**config.mk**
```make
export PLATFORM = asap7
export DESIGN_NAME = sevenseg_scan_ctrl
export DESIGN_NICKNAME = d
export VERILOG_FILES = /design/src/rtl/sevenseg_pkg.sv /design/src/rtl/sevenseg_hex_decode.sv /design/src/rtl/sevenseg_scan_ctrl.sv
export SDC_FILE = /design/constraint.sdc
export NUM_CORES = 1
export LEC_CHECK = 0
export ABC_AREA = 1
export BUFFER_PORTS_ARGS = -buffer_cell BUFx2_ASAP7_75t_R
export CAP_MARGIN = 20
export CORE_UTILIZATION = 60
export CORNER = WC
export CTS_CLUSTER_SIZE = 40
export DETAILED_ROUTE_END_ITERATION = 16
export PLACE_DENSITY = 0.82
export SYNTH_ARGS = -nofsm -noshare
export SYNTH_HDL_FRONTEND = slang
export SYNTH_SLANG_ARGS = --single-unit
export TNS_END_PERCENT = 5
```
**constraint.sdc**
```tcl
# times in ps, capacitances in fF
create_clock -name clk -period 810 [get_ports clk]
set_input_delay 243 -clock clk [delete_from_list [all_inputs] [get_ports clk]]
set_output_delay 243 -clock clk [all_outputs]
set_load 2 [all_outputs]
```
**src/rtl/sevenseg_pkg.sv**
```systemverilog
// sevenseg_pkg
//   Shared definitions for the seven-segment scan controller:
//   - scan_state_t : scan FSM states (IDLE / SHOW / BLANK)
//   - SEG_OFF      : active-high "all segments dark" pattern
//   - SEG_TABLE    : active-high gfedcba pattern per hex digit 0..F
package sevenseg_pkg;

    typedef enum logic [1:0] {
        IDLE  = 2'd0,
        SHOW  = 2'd1,
        BLANK = 2'd2
    } scan_state_t;

    localparam logic [6:0] SEG_OFF = 7'h00;

    localparam logic [6:0] SEG_TABLE [16] = '{
        7'h3F, 7'h06, 7'h5B, 7'h4F,
        7'h66, 7'h6D, 7'h7D, 7'h07,
        7'h7F, 7'h6F, 7'h77, 7'h7C,
        7'h39, 7'h5E, 7'h79, 7'h71
    };

endpackage

```
**src/rtl/sevenseg_hex_decode.sv**
```systemverilog
// sevenseg_hex_decode
//   Combinational hex-to-seven-segment decoder, active-high, bit0=a .. bit6=g.
//   Ports:
//     hex  in   4  hex value
//     seg  out  7  active-high segment pattern
module sevenseg_hex_decode
    import sevenseg_pkg::*;
(
    input  logic [3:0] hex,
    output logic [6:0] seg
);

    always_comb begin
        seg = SEG_TABLE[hex];
    end

endmodule

```
**src/rtl/sevenseg_scan_ctrl.sv**
```systemverilog
// sevenseg_scan_ctrl
//   Time-multiplexed scan controller for a multi-digit seven-segment display.
//   Holds a hex value and decimal point per digit, lights one digit at a time
//   for DWELL_CYCLES, then darkens everything for BLANK_CYCLES to avoid ghosting.
//   Ports:
//     clk         in   1           system clock
//     rst_n       in   1           asynchronous active-low reset
//     enable      in   1           1 = scanning, 0 = display dark
//     wr_en       in   1           single-cycle write strobe
//     wr_addr     in   3           digit index (>= NUM_DIGITS ignored)
//     wr_data     in   4           hex value for the digit
//     wr_dp       in   1           decimal point for the digit
//     blank_mask  in   NUM_DIGITS  bit i = 1 keeps digit i dark for its slot
//     seg         out  7           segments a..g (polarity per SEG_ACTIVE_LOW)
//     dp          out  1           decimal point (polarity per SEG_ACTIVE_LOW)
//     dig_sel     out  NUM_DIGITS  one-hot digit enable (polarity per DIG_ACTIVE_LOW)
//     frame_tick  out  1           one-cycle pulse when the scan wraps to digit 0
module sevenseg_scan_ctrl
    import sevenseg_pkg::*;
#(
    parameter int NUM_DIGITS     = 4,
    parameter int DWELL_CYCLES   = 20000,
    parameter int BLANK_CYCLES   = 200,
    parameter bit SEG_ACTIVE_LOW = 1'b0,
    parameter bit DIG_ACTIVE_LOW = 1'b1
) (
    input  logic                  clk,
    input  logic                  rst_n,
    input  logic                  enable,
    input  logic                  wr_en,
    input  logic [2:0]            wr_addr,
    input  logic [3:0]            wr_data,
    input  logic                  wr_dp,
    input  logic [NUM_DIGITS-1:0] blank_mask,
    output logic [6:0]            seg,
    output logic                  dp,
    output logic [NUM_DIGITS-1:0] dig_sel,
    output logic                  frame_tick
);

    localparam int CNT_MAX = (DWELL_CYCLES > BLANK_CYCLES) ? DWELL_CYCLES : BLANK_CYCLES;
    localparam int CNT_W   = $clog2(CNT_MAX + 1);
    localparam int IDX_W   = $clog2(NUM_DIGITS);

    localparam logic [CNT_W-1:0] DWELL_LAST = CNT_W'(DWELL_CYCLES - 1);
    localparam logic [CNT_W-1:0] BLANK_LAST = CNT_W'((BLANK_CYCLES > 0) ? BLANK_CYCLES - 1 : 0);
    localparam logic [IDX_W-1:0] IDX_LAST   = IDX_W'(NUM_DIGITS - 1);

    // Polarity is applied only at the pins; everything inside is active-high.
    function automatic logic [6:0] seg_pol(input logic [6:0] s);
        return SEG_ACTIVE_LOW ? ~s : s;
    endfunction

    function automatic logic dp_pol(input logic d);
        return SEG_ACTIVE_LOW ? ~d : d;
    endfunction

    function automatic logic [NUM_DIGITS-1:0] dig_pol(input logic [NUM_DIGITS-1:0] d);
        return DIG_ACTIVE_LOW ? ~d : d;
    endfunction

    // ---------------- register file (write port) ----------------
    logic [3:0]            digit_q [NUM_DIGITS];
    logic [NUM_DIGITS-1:0] dpreg_q;
    logic                  wr_hit;
    logic [IDX_W-1:0]      wr_idx;

    always_comb begin
        wr_hit = wr_en && (int'(wr_addr) < NUM_DIGITS);
        wr_idx = wr_addr[IDX_W-1:0];
    end

    always_ff @(posedge clk or negedge rst_n) begin
        if (!rst_n) begin
            for (int i = 0; i < NUM_DIGITS; i++) begin
                digit_q[i] <= 4'h0;
            end
            dpreg_q <= '0;
        end else if (wr_hit) begin
            digit_q[wr_idx] <= wr_data;
            dpreg_q[wr_idx] <= wr_dp;
        end
    end

    // ---------------- scan FSM next-state ----------------
    scan_state_t      state_q, state_d;
    logic [IDX_W-1:0] idx_q, idx_d, idx_inc;
    logic [CNT_W-1:0] cnt_q, cnt_d;
    logic             load;
    logic             tick_d;

    always_comb begin
        idx_inc = (idx_q == IDX_LAST) ? '0 : idx_q + IDX_W'(1);
    end

    always_comb begin
        state_d = state_q;
        idx_d   = idx_q;
        cnt_d   = cnt_q;
        load    = 1'b0;
        tick_d  = 1'b0;
        if (!enable) begin
            state_d = IDLE;
            idx_d   = '0;
            cnt_d   = '0;
        end else begin
            case (state_q)
                IDLE: begin
                    state_d = SHOW;
                    idx_d   = '0;
                    cnt_d   = '0;
                    load    = 1'b1;
                end
                SHOW: begin
                    if (cnt_q == DWELL_LAST) begin
                        cnt_d = '0;
                        if (BLANK_CYCLES == 0) begin
                            // No gap: step straight into the next digit's slot.
                            idx_d  = idx_inc;
                            load   = 1'b1;
                            tick_d = (idx_q == IDX_LAST);
                        end else begin
                            state_d = BLANK;
                        end
                    end else begin
                        cnt_d = cnt_q + CNT_W'(1);
                    end
                end
                BLANK: begin
                    if (cnt_q == BLANK_LAST) begin
                        state_d = SHOW;
                        idx_d   = idx_inc;
                        cnt_d   = '0;
                        load    = 1'b1;
                        tick_d  = (idx_q == IDX_LAST);
                    end else begin
                        cnt_d = cnt_q + CNT_W'(1);
                    end
                end
                default: begin
                    state_d = IDLE;
                    idx_d   = '0;
                    cnt_d   = '0;
                end
            endcase
        end
    end

    // Display latch: captured only on SHOW entry, so writes landing during a
    // dwell (or on the entry edge itself) are not seen until the next entry.
    logic [3:0] disp_val_q, disp_val_d;
    logic       disp_dp_q, disp_dp_d;
    logic       disp_mask_q, disp_mask_d;

    always_comb begin
        disp_val_d  = disp_val_q;
        disp_dp_d   = disp_dp_q;
        disp_mask_d = disp_mask_q;
        if (load) begin
            disp_val_d  = digit_q[idx_d];
            disp_dp_d   = dpreg_q[idx_d];
            disp_mask_d = blank_mask[idx_d];
        end
    end

    // ---------------- output decode ----------------
    logic [6:0]            seg_hi_d;
    logic                  lit_d;
    logic [NUM_DIGITS-1:0] sel_hi_d;

    sevenseg_hex_decode u_decode (
        .hex (disp_val_d),
        .seg (seg_hi_d)
    );

    always_comb begin
        lit_d    = (state_d == SHOW) && !disp_mask_d;
        sel_hi_d = '0;
        if (lit_d) begin
            sel_hi_d[idx_d] = 1'b1;
        end
    end

    // ---------------- registered state and pins ----------------
    always_ff @(posedge clk or negedge rst_n) begin
        if (!rst_n) begin
            state_q     <= IDLE;
            idx_q       <= '0;
            cnt_q       <= '0;
            disp_val_q  <= 4'h0;
            disp_dp_q   <= 1'b0;
            disp_mask_q <= 1'b0;
            seg         <= seg_pol(SEG_OFF);
            dp          <= dp_pol(1'b0);
            dig_sel     <= dig_pol('0);
            frame_tick  <= 1'b0;
        end else begin
            state_q     <= state_d;
            idx_q       <= idx_d;
            cnt_q       <= cnt_d;
            disp_val_q  <= disp_val_d;
            disp_dp_q   <= disp_dp_d;
            disp_mask_q <= disp_mask_d;
            seg         <= seg_pol(lit_d ? seg_hi_d : SEG_OFF);
            dp          <= dp_pol(lit_d ? disp_dp_d : 1'b0);
            dig_sel     <= dig_pol(sel_hi_d);
            frame_tick  <= tick_d;
        end
    end

endmodule

```
==> results of run 1 <==
-- per-layer routing --
| layer | part of all wire | vias up | GRT usage | routed length (µm) |
|---|---|---|---|---|
| M1 | - | 1301 | - | - |
| M2 | 0.39 | 1751 | 0.211 | 318 |
| M3 | 0.49 | 157 | 0.161 | 393 |
| M4 | 0.098 | 20 | 0.0344 | 79 |
| M5 | 0.019 | 0 | 0.0233 | 15 |
| M6 | 0 | 0 | 0 | 0 |
| M7 | 0 | - | 0 | 0 |
-- stage by stage --
stage               utilization  setup WS, ps  instance area [µm²]  hold WS, ps  cells
floorplan                     -           188                 53.2          105    433
global placement          0.694           113                 56.5          108    521
detailed placement        0.694           105                 56.5          110    521
CTS                       0.714           120                 58.0          110    537
global route              0.714          90.6                 58.0          114    537
finish                    0.714           119                 58.0          110    537
-- sequential cells by signal, summed over array words and instances, names as in the netlist --
| name | count |
|---|---|
| disp_val_q | 4 |
| disp_dp_q | 1 |
| digit_q | 16 |
| idx_q | 2 |
| cnt_q | 15 |
| seg | 7 |
| dpreg_q | 4 |
| dig_sel | 4 |
| frame_tick | 1 |
| disp_mask_q | 1 |
| dp | 1 |
| state_q | 2 |
-- cell usage after synthesis --
| master | instances |
|---|---|
| AND2x4 | 1 |
| AND2x2 | 19 |
| AO21x1 | 26 |
| AO221x1 | 1 |
| NOR2x2 | 6 |
| NAND2x1 | 43 |
| OAI21x1 | 20 |
| DFFASRHQNx1 | 58 |
| NOR3x2 | 2 |
| BUFx4f | 1 |
| BUFx2 | 5 |
| XOR2x2 | 1 |
| NAND3x2 | 1 |
| TIEHIx1 | 1 |
| NOR2x1 | 45 |
| INVx2 | 5 |
| AOI21x1 | 26 |
| OR3x1 | 4 |
| AND3x1 | 20 |
| NAND3x1 | 6 |
| BUFx6f | 1 |
| OA21x2 | 12 |
| AND5x1 | 2 |
| BUFx3 | 1 |
| AND3x2 | 1 |
| INVx1 | 59 |
| NAND2x2 | 6 |
| INVx4 | 2 |
| BUFx12f | 1 |
-- area by class of cell --
| type | count | share of cell area |
|---|---|---|
| Sequential cell | 58 | 0.379 |
| Timing Repair Buffer | 31 | 0.0392 |
| Multi-Input combinational cell | 242 | 0.426 |
| Inverter | 66 | 0.0525 |
| Tap cell | 66 | 0.0332 |
| Tie cell | 58 | 0.0437 |
| Clock inverter | 1 | 0.00126 |
| Clock buffer | 15 | 0.0259 |
-- path summary, 6_finish.rpt --
check                           slack [ps]     endpoint  depth (start not counted)
worst max register to register         119       seg[1]                         12
worst min register to register         110  disp_mask_q                          3
worst max-delay path                   119       seg[1]                         12
max in group asynchronous              467   digit_q[1]                          2
min in group asynchronous              155   dpreg_q[0]                          1
worst min-delay path                   110  disp_mask_q                          3
-- logic make-up after synthesis --
kind of cell / Yosys count / share of synthesized area
simple gates: 156 / 0.306
flops: 58 / 0.433
compound gates: 85 / 0.178
buf+inv: 75 / 0.0793
other cells: 1 / 0.000862
xor+xnor: 1 / 0.00316
-- power by group --
part           leakage (nW)  switching, mW  internal [mW]  total [mW]
clock                  24.6         0.0227         0.0238      0.0465
combinational           393         0.0304         0.0213      0.0521
sequential              127        0.00613         0.0607      0.0670
-- worst max-delay path, delay by kind of cell (launching register included) --
kind / cells / cell delay (ps)
simple gates: 9 / 393
flops: 1 / 129
buf+inv: 1 / 69
compound gates: 2 / 66
==> impl_metrics.ini, run 1 <==
[synthesis]
yosysSeqAreaShare = 0.433
netlist.area_leader.share = 0.433
avgSynthCellArea_um2 = 0.135
syn_area_um2 = 50.8
yosys.area.top_type = DFFASRHQNx1
syn-instance-count = 376
yosys.cell_types.count = 29
synthTopCellsByArea = DFFASRHQNx1 43%, NOR2x1 7.8%, NAND2x1 7.4%, AOI21x1 6.0%, INVx1 5.1%
yosys_warnings = 1
ys_ff_latch = 58

[final_layout]
multi_input_area_um2 = 24.7
mostFrequentLayoutCells = 59 x INVx1, 58 x DFFASRHQNx1, 58 x TIEHIx1
area_growth_pct = 14.4
layout_commonest_cell = INVx1
drive_gt1_frac = 0.219
diodes = 0
nNetsFinal = 482
n_fill_cell = 426
seqCellArea_um2 = 22.0

[power_and_ir_drop]
vdd_drop_max_uv = 962
finalPower_mw = 0.166
powerDensity_nw_per_um2 = 2850
leakage_nw = 545

[worst_setup_path]
path_common_cell = NAND2x1
cp-start-kind = register
crit_path_max_incr_delay_ps = 129
path_cells = AND2x2 -> NAND2x1 -> NOR2x1 -> NAND2x1 -> NAND2x1 -> NAND3x1 -> BUFx2 -> AOI21x1 -> AOI21x1 -> NAND2x1 -> NAND3x1 -> AND3x2
crit_slowest_cell = DFFASRHQNx1
cp.required_ps = 874
worstSetupPathType = reg2reg
crit_start = cnt_q[9]
cp.arrival_ps = 755
rr_startpoint = cnt_q[9]
crit_path_end_kind = register
path_max_fanout = 13

[clock_network]
cts_max_path_buffers = 2
cts.htree.levels = 3
clock_latency_ps = 94
clockRootBuffer = BUFx2
post_cts_resized = 0
cts_buffers = 9
cts_sinks = 58
ctsHoldBuffers = 0
post-cts-setup-buffers = 0
clk_pin_slew_worst_paths_ps = 42
cts_tree = built

[sta]
skew_ps = 8.77
max_clock_freq_mhz = 1450
max-slew-margin-rel = 0.366
hold_viol = 0
rsz0062_at_grt = no
tns_ps = 0
finalCriticalPeriod_ps = 691
setup_viol = 0
worst_pin_slew_ps = 203
finalMaxSlewViolations = 0
fin_crit_sh = 0.853

[floorplanning]
die_h_um = 11.2
fp.dieW_um = 11.2
num_rows = 33
die_area_um2 = 125
core_area_um2 = 81.3
ios = 29
start_util = 0.624

[worst_hold_path]
min_from = disp_mask_q
hp-class = reg2reg

[routing]
vias = 3229
drtIter0Drc = 59
drc = 0
dr.pass1.iters = 3
drt_wl_total_um = 807
ant_nets = 0
via_per_inst = 6.01
wl_per_cell_um = 1.50

[global_routing]
grt_pass1_wl_mm = 1.39
grt_max_degree = 31
grt_pass1_vias = 3018
grtUsageTotal = 0.0870
grt_overflow = 0

[placed_design]
place_hpwl_um = 623
io_buffers = 28
place.gp.congestion = 0.556

[status]
status = completed

[run]
max-cap-violations = 0
(Power assumes the default switching activity.)
==> run 2: changes to the inputs <==
MAX_ROUTING_LAYER = M5   (was default)
==> run 2 against run 1 <==
Effect of this change: sequential cell count is the same; count of clock-buffer cells in the layout unchanged; core utilization unchanged; total power down 0.11%; via count is 1.7% higher.
==> impl_metrics.ini, run 2 (same netlist as run 1, synthesis figures left out) <==
[status]
status = completed

[clock_network]
cts_tree = built
post_cts_resized = 0
cts.htree.levels = 3
cts_max_path_buffers = 2
clock_latency_ps = 92
post-cts-setup-buffers = 0
cts_buffers = 9
clk_pin_slew_worst_paths_ps = 43
cts_sinks = 58
ctsHoldBuffers = 0
clockRootBuffer = BUFx2

[worst_setup_path]
cp-start-kind = register
r2r_slack_ps = 125
worstSetupPathType = reg2reg
cp.required_ps = 872
path_max_fanout = 13
crit_path_end_kind = register
cp.arrival_ps = 747

[sta]
hold_viol = 0
rsz0062_at_grt = no
fin_crit_sh = 0.845
finalMaxSlewViolations = 0
worst_pin_slew_ps = 193
finalCriticalPeriod_ps = 685
max-slew-margin-rel = 0.398
max_clock_freq_mhz = 1460
setup_viol = 0
skew_ps = 8.75
tns_ps = 0

[final_layout]
nNetsFinal = 482
stdcell_area_um2 = 58.0
drive_gt1_frac = 0.219
top_register = digit_q
diodes = 0
n_fill_cell = 442
mostFrequentLayoutCells = 59 x INVx1, 58 x DFFASRHQNx1, 58 x TIEHIx1
fin_cells = 537
area_growth_pct = 14.4
final_core_util = 0.714
layout_commonest_cell = INVx1
reg.largest.list = digit_q (16), cnt_q (15), seg (7)
largest_reg_flops = 16

[global_routing]
grtUsageTotal = 0.112
grt_pass1_vias = 3064
grt_max_degree = 31
grt_pass1_wl_mm = 1.39
grt_overflow = 0

[routing]
dr_wl_m3_um = 383
wl_m2_um = 329
vias = 3285
m4_length_um = 76
dr.pass1.iters = 2
drc = 0
ant_nets = 0
drtIter0Drc = 61
via_per_inst = 6.12
wl_per_cell_um = 1.50
drt_wl_total_um = 803

[floorplanning]
core_area_um2 = 81.3
die_area_um2 = 125
start_util = 0.624
ios = 29
die_h_um = 11.2
fp.dieW_um = 11.2
num_rows = 33

[power_and_ir_drop]
finalPower_mw = 0.165
vdd_drop_max_uv = 984
leakage_nw = 545
powerDensity_nw_per_um2 = 2850

[run]
max-cap-violations = 0

[placed_design]
dpl-instance-area_um2 = 56.5
place_hpwl_um = 627
place.gp.congestion = 0.606
io_buffers = 28
dp.cells = 521

[worst_hold_path]
hp-class = reg2reg
## run 2: cell counts in the layout (fill, tap and decap cells not counted)
Identical to the previous run, type by type.
## run 2: critical path, cell delays in order (launching register included)
cell,delay [ps]
DFFASRHQNx1,130
AND2x2,57
NAND2x1,20
NOR2x1,20
NAND2x1,43
NAND2x1,27
NAND3x1,93
BUFx2,68
AOI21x1,18
AOI21x1,48
NAND2x1,40
NAND3x1,40
AND3x2,48
## run 2: per-stage QoR
step | worst slack [ps] | hold WS, ps
after floorplan | 188 | 105
after global placement | 113 | 108
after detailed placement | 106 | 110
after CTS | 127 | 110
after global routing | 97.9 | 113
final | 125 | 110
## run 2: power breakdown
| part | switching [mW] | total [mW] | internal [mW] |
|---|---|---|---|
| sequential | 0.00617 | 0.0670 | 0.0607 |
| clock | 0.0225 | 0.0464 | 0.0238 |
| combinational | 0.0304 | 0.0520 | 0.0213 |
| total | 0.0590 | 0.165 | 0.106 |
## run 2: final cells by class
cell class | count | area, µm² | area share
clock buffer | 15 | 1.50 | 0.0259
inverter | 66 | 3.05 | 0.0525
tie | 58 | 2.54 | 0.0437
sequential | 58 | 22.0 | 0.379
tap | 66 | 1.92 | 0.0332
multi-input combinational | 242 | 24.7 | 0.426
timing repair buffer | 31 | 2.27 | 0.0392
clock inverter | 1 | 0.0729 | 0.00126
## run 2: final timing paths
kind                             start          end  cells past startpoint
max reg2reg                   cnt_q[9]       seg[1]                     12
max                           cnt_q[9]       seg[1]                     12
min reg2reg                disp_mask_q  disp_mask_q                      3
min                        disp_mask_q  disp_mask_q                      3
min in group asynchronous        rst_n   dpreg_q[0]                      1
max in group asynchronous        rst_n  digit_q[12]                      2
## run 2: layer usage
layer	vias to the layer above	global-route usage	part of all wire
M1	1301	-	-
M2	1790	0.212	0.41
M3	175	0.161	0.48
M4	19	0.0260	0.095
M5	0	0.0226	0.016
M6	0	-	0
M7	-	-	0
==> run 3: changes to the inputs <==
ABC_AREA = 0   (was 1)
CORE_UTILIZATION = 54   (was 60)
PLACE_DENSITY = 0.79   (was 0.82)
clock period = 592 ps   (was 810 ps; I/O delays follow)
==> run 3 against run 2 <==
Effect of this change: the flow now finishes with violations (setup timing); hold slack worse by 14 ps; register-to-register slack worse by 160 ps; final cell count down 0.74%; critical path type unchanged; critical endpoint is now seg[0]; largest cell class is now flip-flops and latches.
==> impl_metrics.ini, run 3 <==
[routing]
vias = 3352
top_layer_used = M5
drt_wl_total_um = 820
drc = 0
dr_wl_m3_um = 400
wl_m2_um = 315
wl_per_cell_um = 1.54
ant_nets = 0
m4_length_um = 90
dr.pass1.iters = 4
via_per_inst = 6.29
drtIter0Drc = 100

[final_layout]
mostFrequentLayoutCells = 95 x BUFx2, 58 x DFFASRHQNx1, 58 x TIEHIx1
area_growth_pct = 27.2
nNetsFinal = 478
top_register = digit_q
largest_reg_flops = 16
final_core_util = 0.715
drive_gt1_frac = 0.441
layout_commonest_cell = BUFx2
reg.largest.list = digit_q (16), cnt_q (15), seg (7)
diodes = 0

[worst_setup_path]
cp.arrival_ps = 691
crit_path_end_kind = register
cp-start-kind = register
path_max_fanout = 5
worstSetupPathType = reg2reg
cp.required_ps = 660
rr_startpoint = cnt_q[4]
crit_start = cnt_q[4]

[sta]
finalMaxSlewViolations = 0
fin_crit_sh = 1.05
finalCriticalPeriod_ps = 623
worst_slack_ps = -31.3
skew_ps = 9.37
tns_ps = -145
setup_viol = 7
rsz0062_at_grt = yes
max-slew-margin-rel = 0.483
worst_pin_slew_ps = 165
max_clock_freq_mhz = 1600
hold-worst-slack_ps = 96.1
hold_viol = 0

[synthesis]
ys_ff_latch = 58
synth-main-ff-cell = DFFASRHQNx1
yosys_warnings = 1
avgSynthCellArea_um2 = 0.150
ys_async_sr_fraction = 1.00
yosysMostFrequentCell = DFFASRHQNx1
syn_area_um2 = 46.0
netlist.area_leader.share = 0.478
yosysSeqAreaShare = 0.478
yosys.area.top_type = DFFASRHQNx1
syn-instance-count = 306
yosys-top-cells-count = 58 x DFFASRHQNx1, 33 x NAND2x1, 32 x OA21x2
synthTopCellsByArea = DFFASRHQNx1 48%, OA21x2 7.1%, NAND2x1 6.3%, OR3x1 4.8%, AND2x2 3.6%
yosys.cell_types.count = 42

[status]
status = complete, but fails checks
violations = setup timing

[run]
max-cap-violations = 0

[floorplanning]
ios = 29
start_util = 0.562
fp.dieW_um = 11.2
core_area_um2 = 81.8
die_h_um = 11.2
num_rows = 33
die_area_um2 = 126

[clock_network]
cts_max_path_buffers = 2
clock_latency_ps = 94
cts_tree = built
cts.htree.levels = 3
cts_sinks = 58
clk_pin_slew_worst_paths_ps = 49
clockRootBuffer = BUFx2
ctsHoldBuffers = 0
cts_buffers = 9

[power_and_ir_drop]
power.share.switching = 0.335
switching_power_mw = 0.0669
clockPowerShare = 0.281
finalPower_mw = 0.200
leakage_nw = 639
internal_power_mw = 0.132
p_seq_frac = 0.437
vdd_drop_max_uv = 1230
powerDensity_nw_per_um2 = 3420
pwr-share-comb = 0.282

[global_routing]
grt_overflow = 0
grtUsageTotal = 0.113
grt_max_degree = 36
grt_pass1_wl_mm = 1.40
grt_pass1_vias = 3011

[worst_hold_path]
hp-class = in2async

[placed_design]
io_buffers = 28
dp_slack_ps = -71.1
place.gp.congestion = 0.618
place_hpwl_um = 635
-- run 3: changes by cell type after synthesis, sizes merged, moves of 16 or more --
cell   previous run  this run
AO21             26         6
AOI21            26         2
INV              66        32
NAND2            49        33
NOR2             51         8
OA21             12        32
OR3               4        25
-- run 3: final cells by class --
type	count	area (µm²)
fillers	410	23.3
flip-flops and latches	58	22.0
multi-input cells	200	21.0
repair buffers	103	7.99
tie cells	58	2.54
well taps	66	1.92
inverters	32	1.71
clock buffers	10	0.860
clock inverters	6	0.481
-- run 3: metrics by stage --
stage / cells / area, µm²
5_1_grt: 533 / 58.5
4_1_cts: 524 / 57.6
6_report: 533 / 58.5
3_3_place_gp: 508 / 56.1
3_5_place_dp: 508 / 56.1
2_1_floorplan: 363 / 48.5
-- run 3: power groups by stage --
stage | registers, mW | logic, mW | clock network, mW
2_1_floorplan | 0.0880 | 0.0422 | 0
3_3_place_gp | 0.0897 | 0.0527 | 0
3_5_place_dp | 0.0896 | 0.0537 | 0
4_1_cts | 0.0875 | 0.0545 | 0.0568
5_1_grt | 0.0880 | 0.0596 | 0.0605
6_report | 0.0874 | 0.0564 | 0.0561
-- run 3: kinds of logic (layout without fill, tap and decap cells) --
kind of cell,Yosys count,in the layout,share of synthesized area
other cells,1,58,0.000951
compound gates,65,65,0.167
flops,58,58,0.478
xor+xnor,8,8,0.0282
simple gates,126,126,0.254
buf+inv,47,151,0.0685
fa+ha+maj,1,1,0.00285
-- run 3: worst paths after layout --
check	to	slack [ps]	cells after the start
hold reg to reg	digit_q[2]	103	2
hold / removal	cnt_q[8]	96	1
max in group asynchronous	idx_q[1]	340	2
min in group clk	digit_q[2]	103	2
setup reg to reg	seg[0]	-31	12
setup / recovery	seg[0]	-31	12
-- run 3: layer usage --
layer / vias to the layer above / global-route usage
M7: - / -
M6: 0 / -
M5: 0 / 0.0235
M4: 13 / 0.0271
M3: 214 / 0.167
M2: 1825 / 0.208
M1: 1300 / -
-- run 3: what timing repair did --
action | CTS | global route
setup endpoints to repair | 12 | 14
pin swaps | 10 | 14
setup buffers | 0 | 9
gates resized for setup | 8 | 5
-- run 3: worst max-delay path, stage by stage, from the launching register on --
cell	delay, ps
DFFASRHQNx1	105
AND4x2	60
AND4x2	62
AOI21x1	20
OR3x2	68
BUFx3	36
AO221x1	42
AO32x1	63
INVx5	20
BUFx3	31
AND2x2	29
OR3x1	22
AND3x1	36
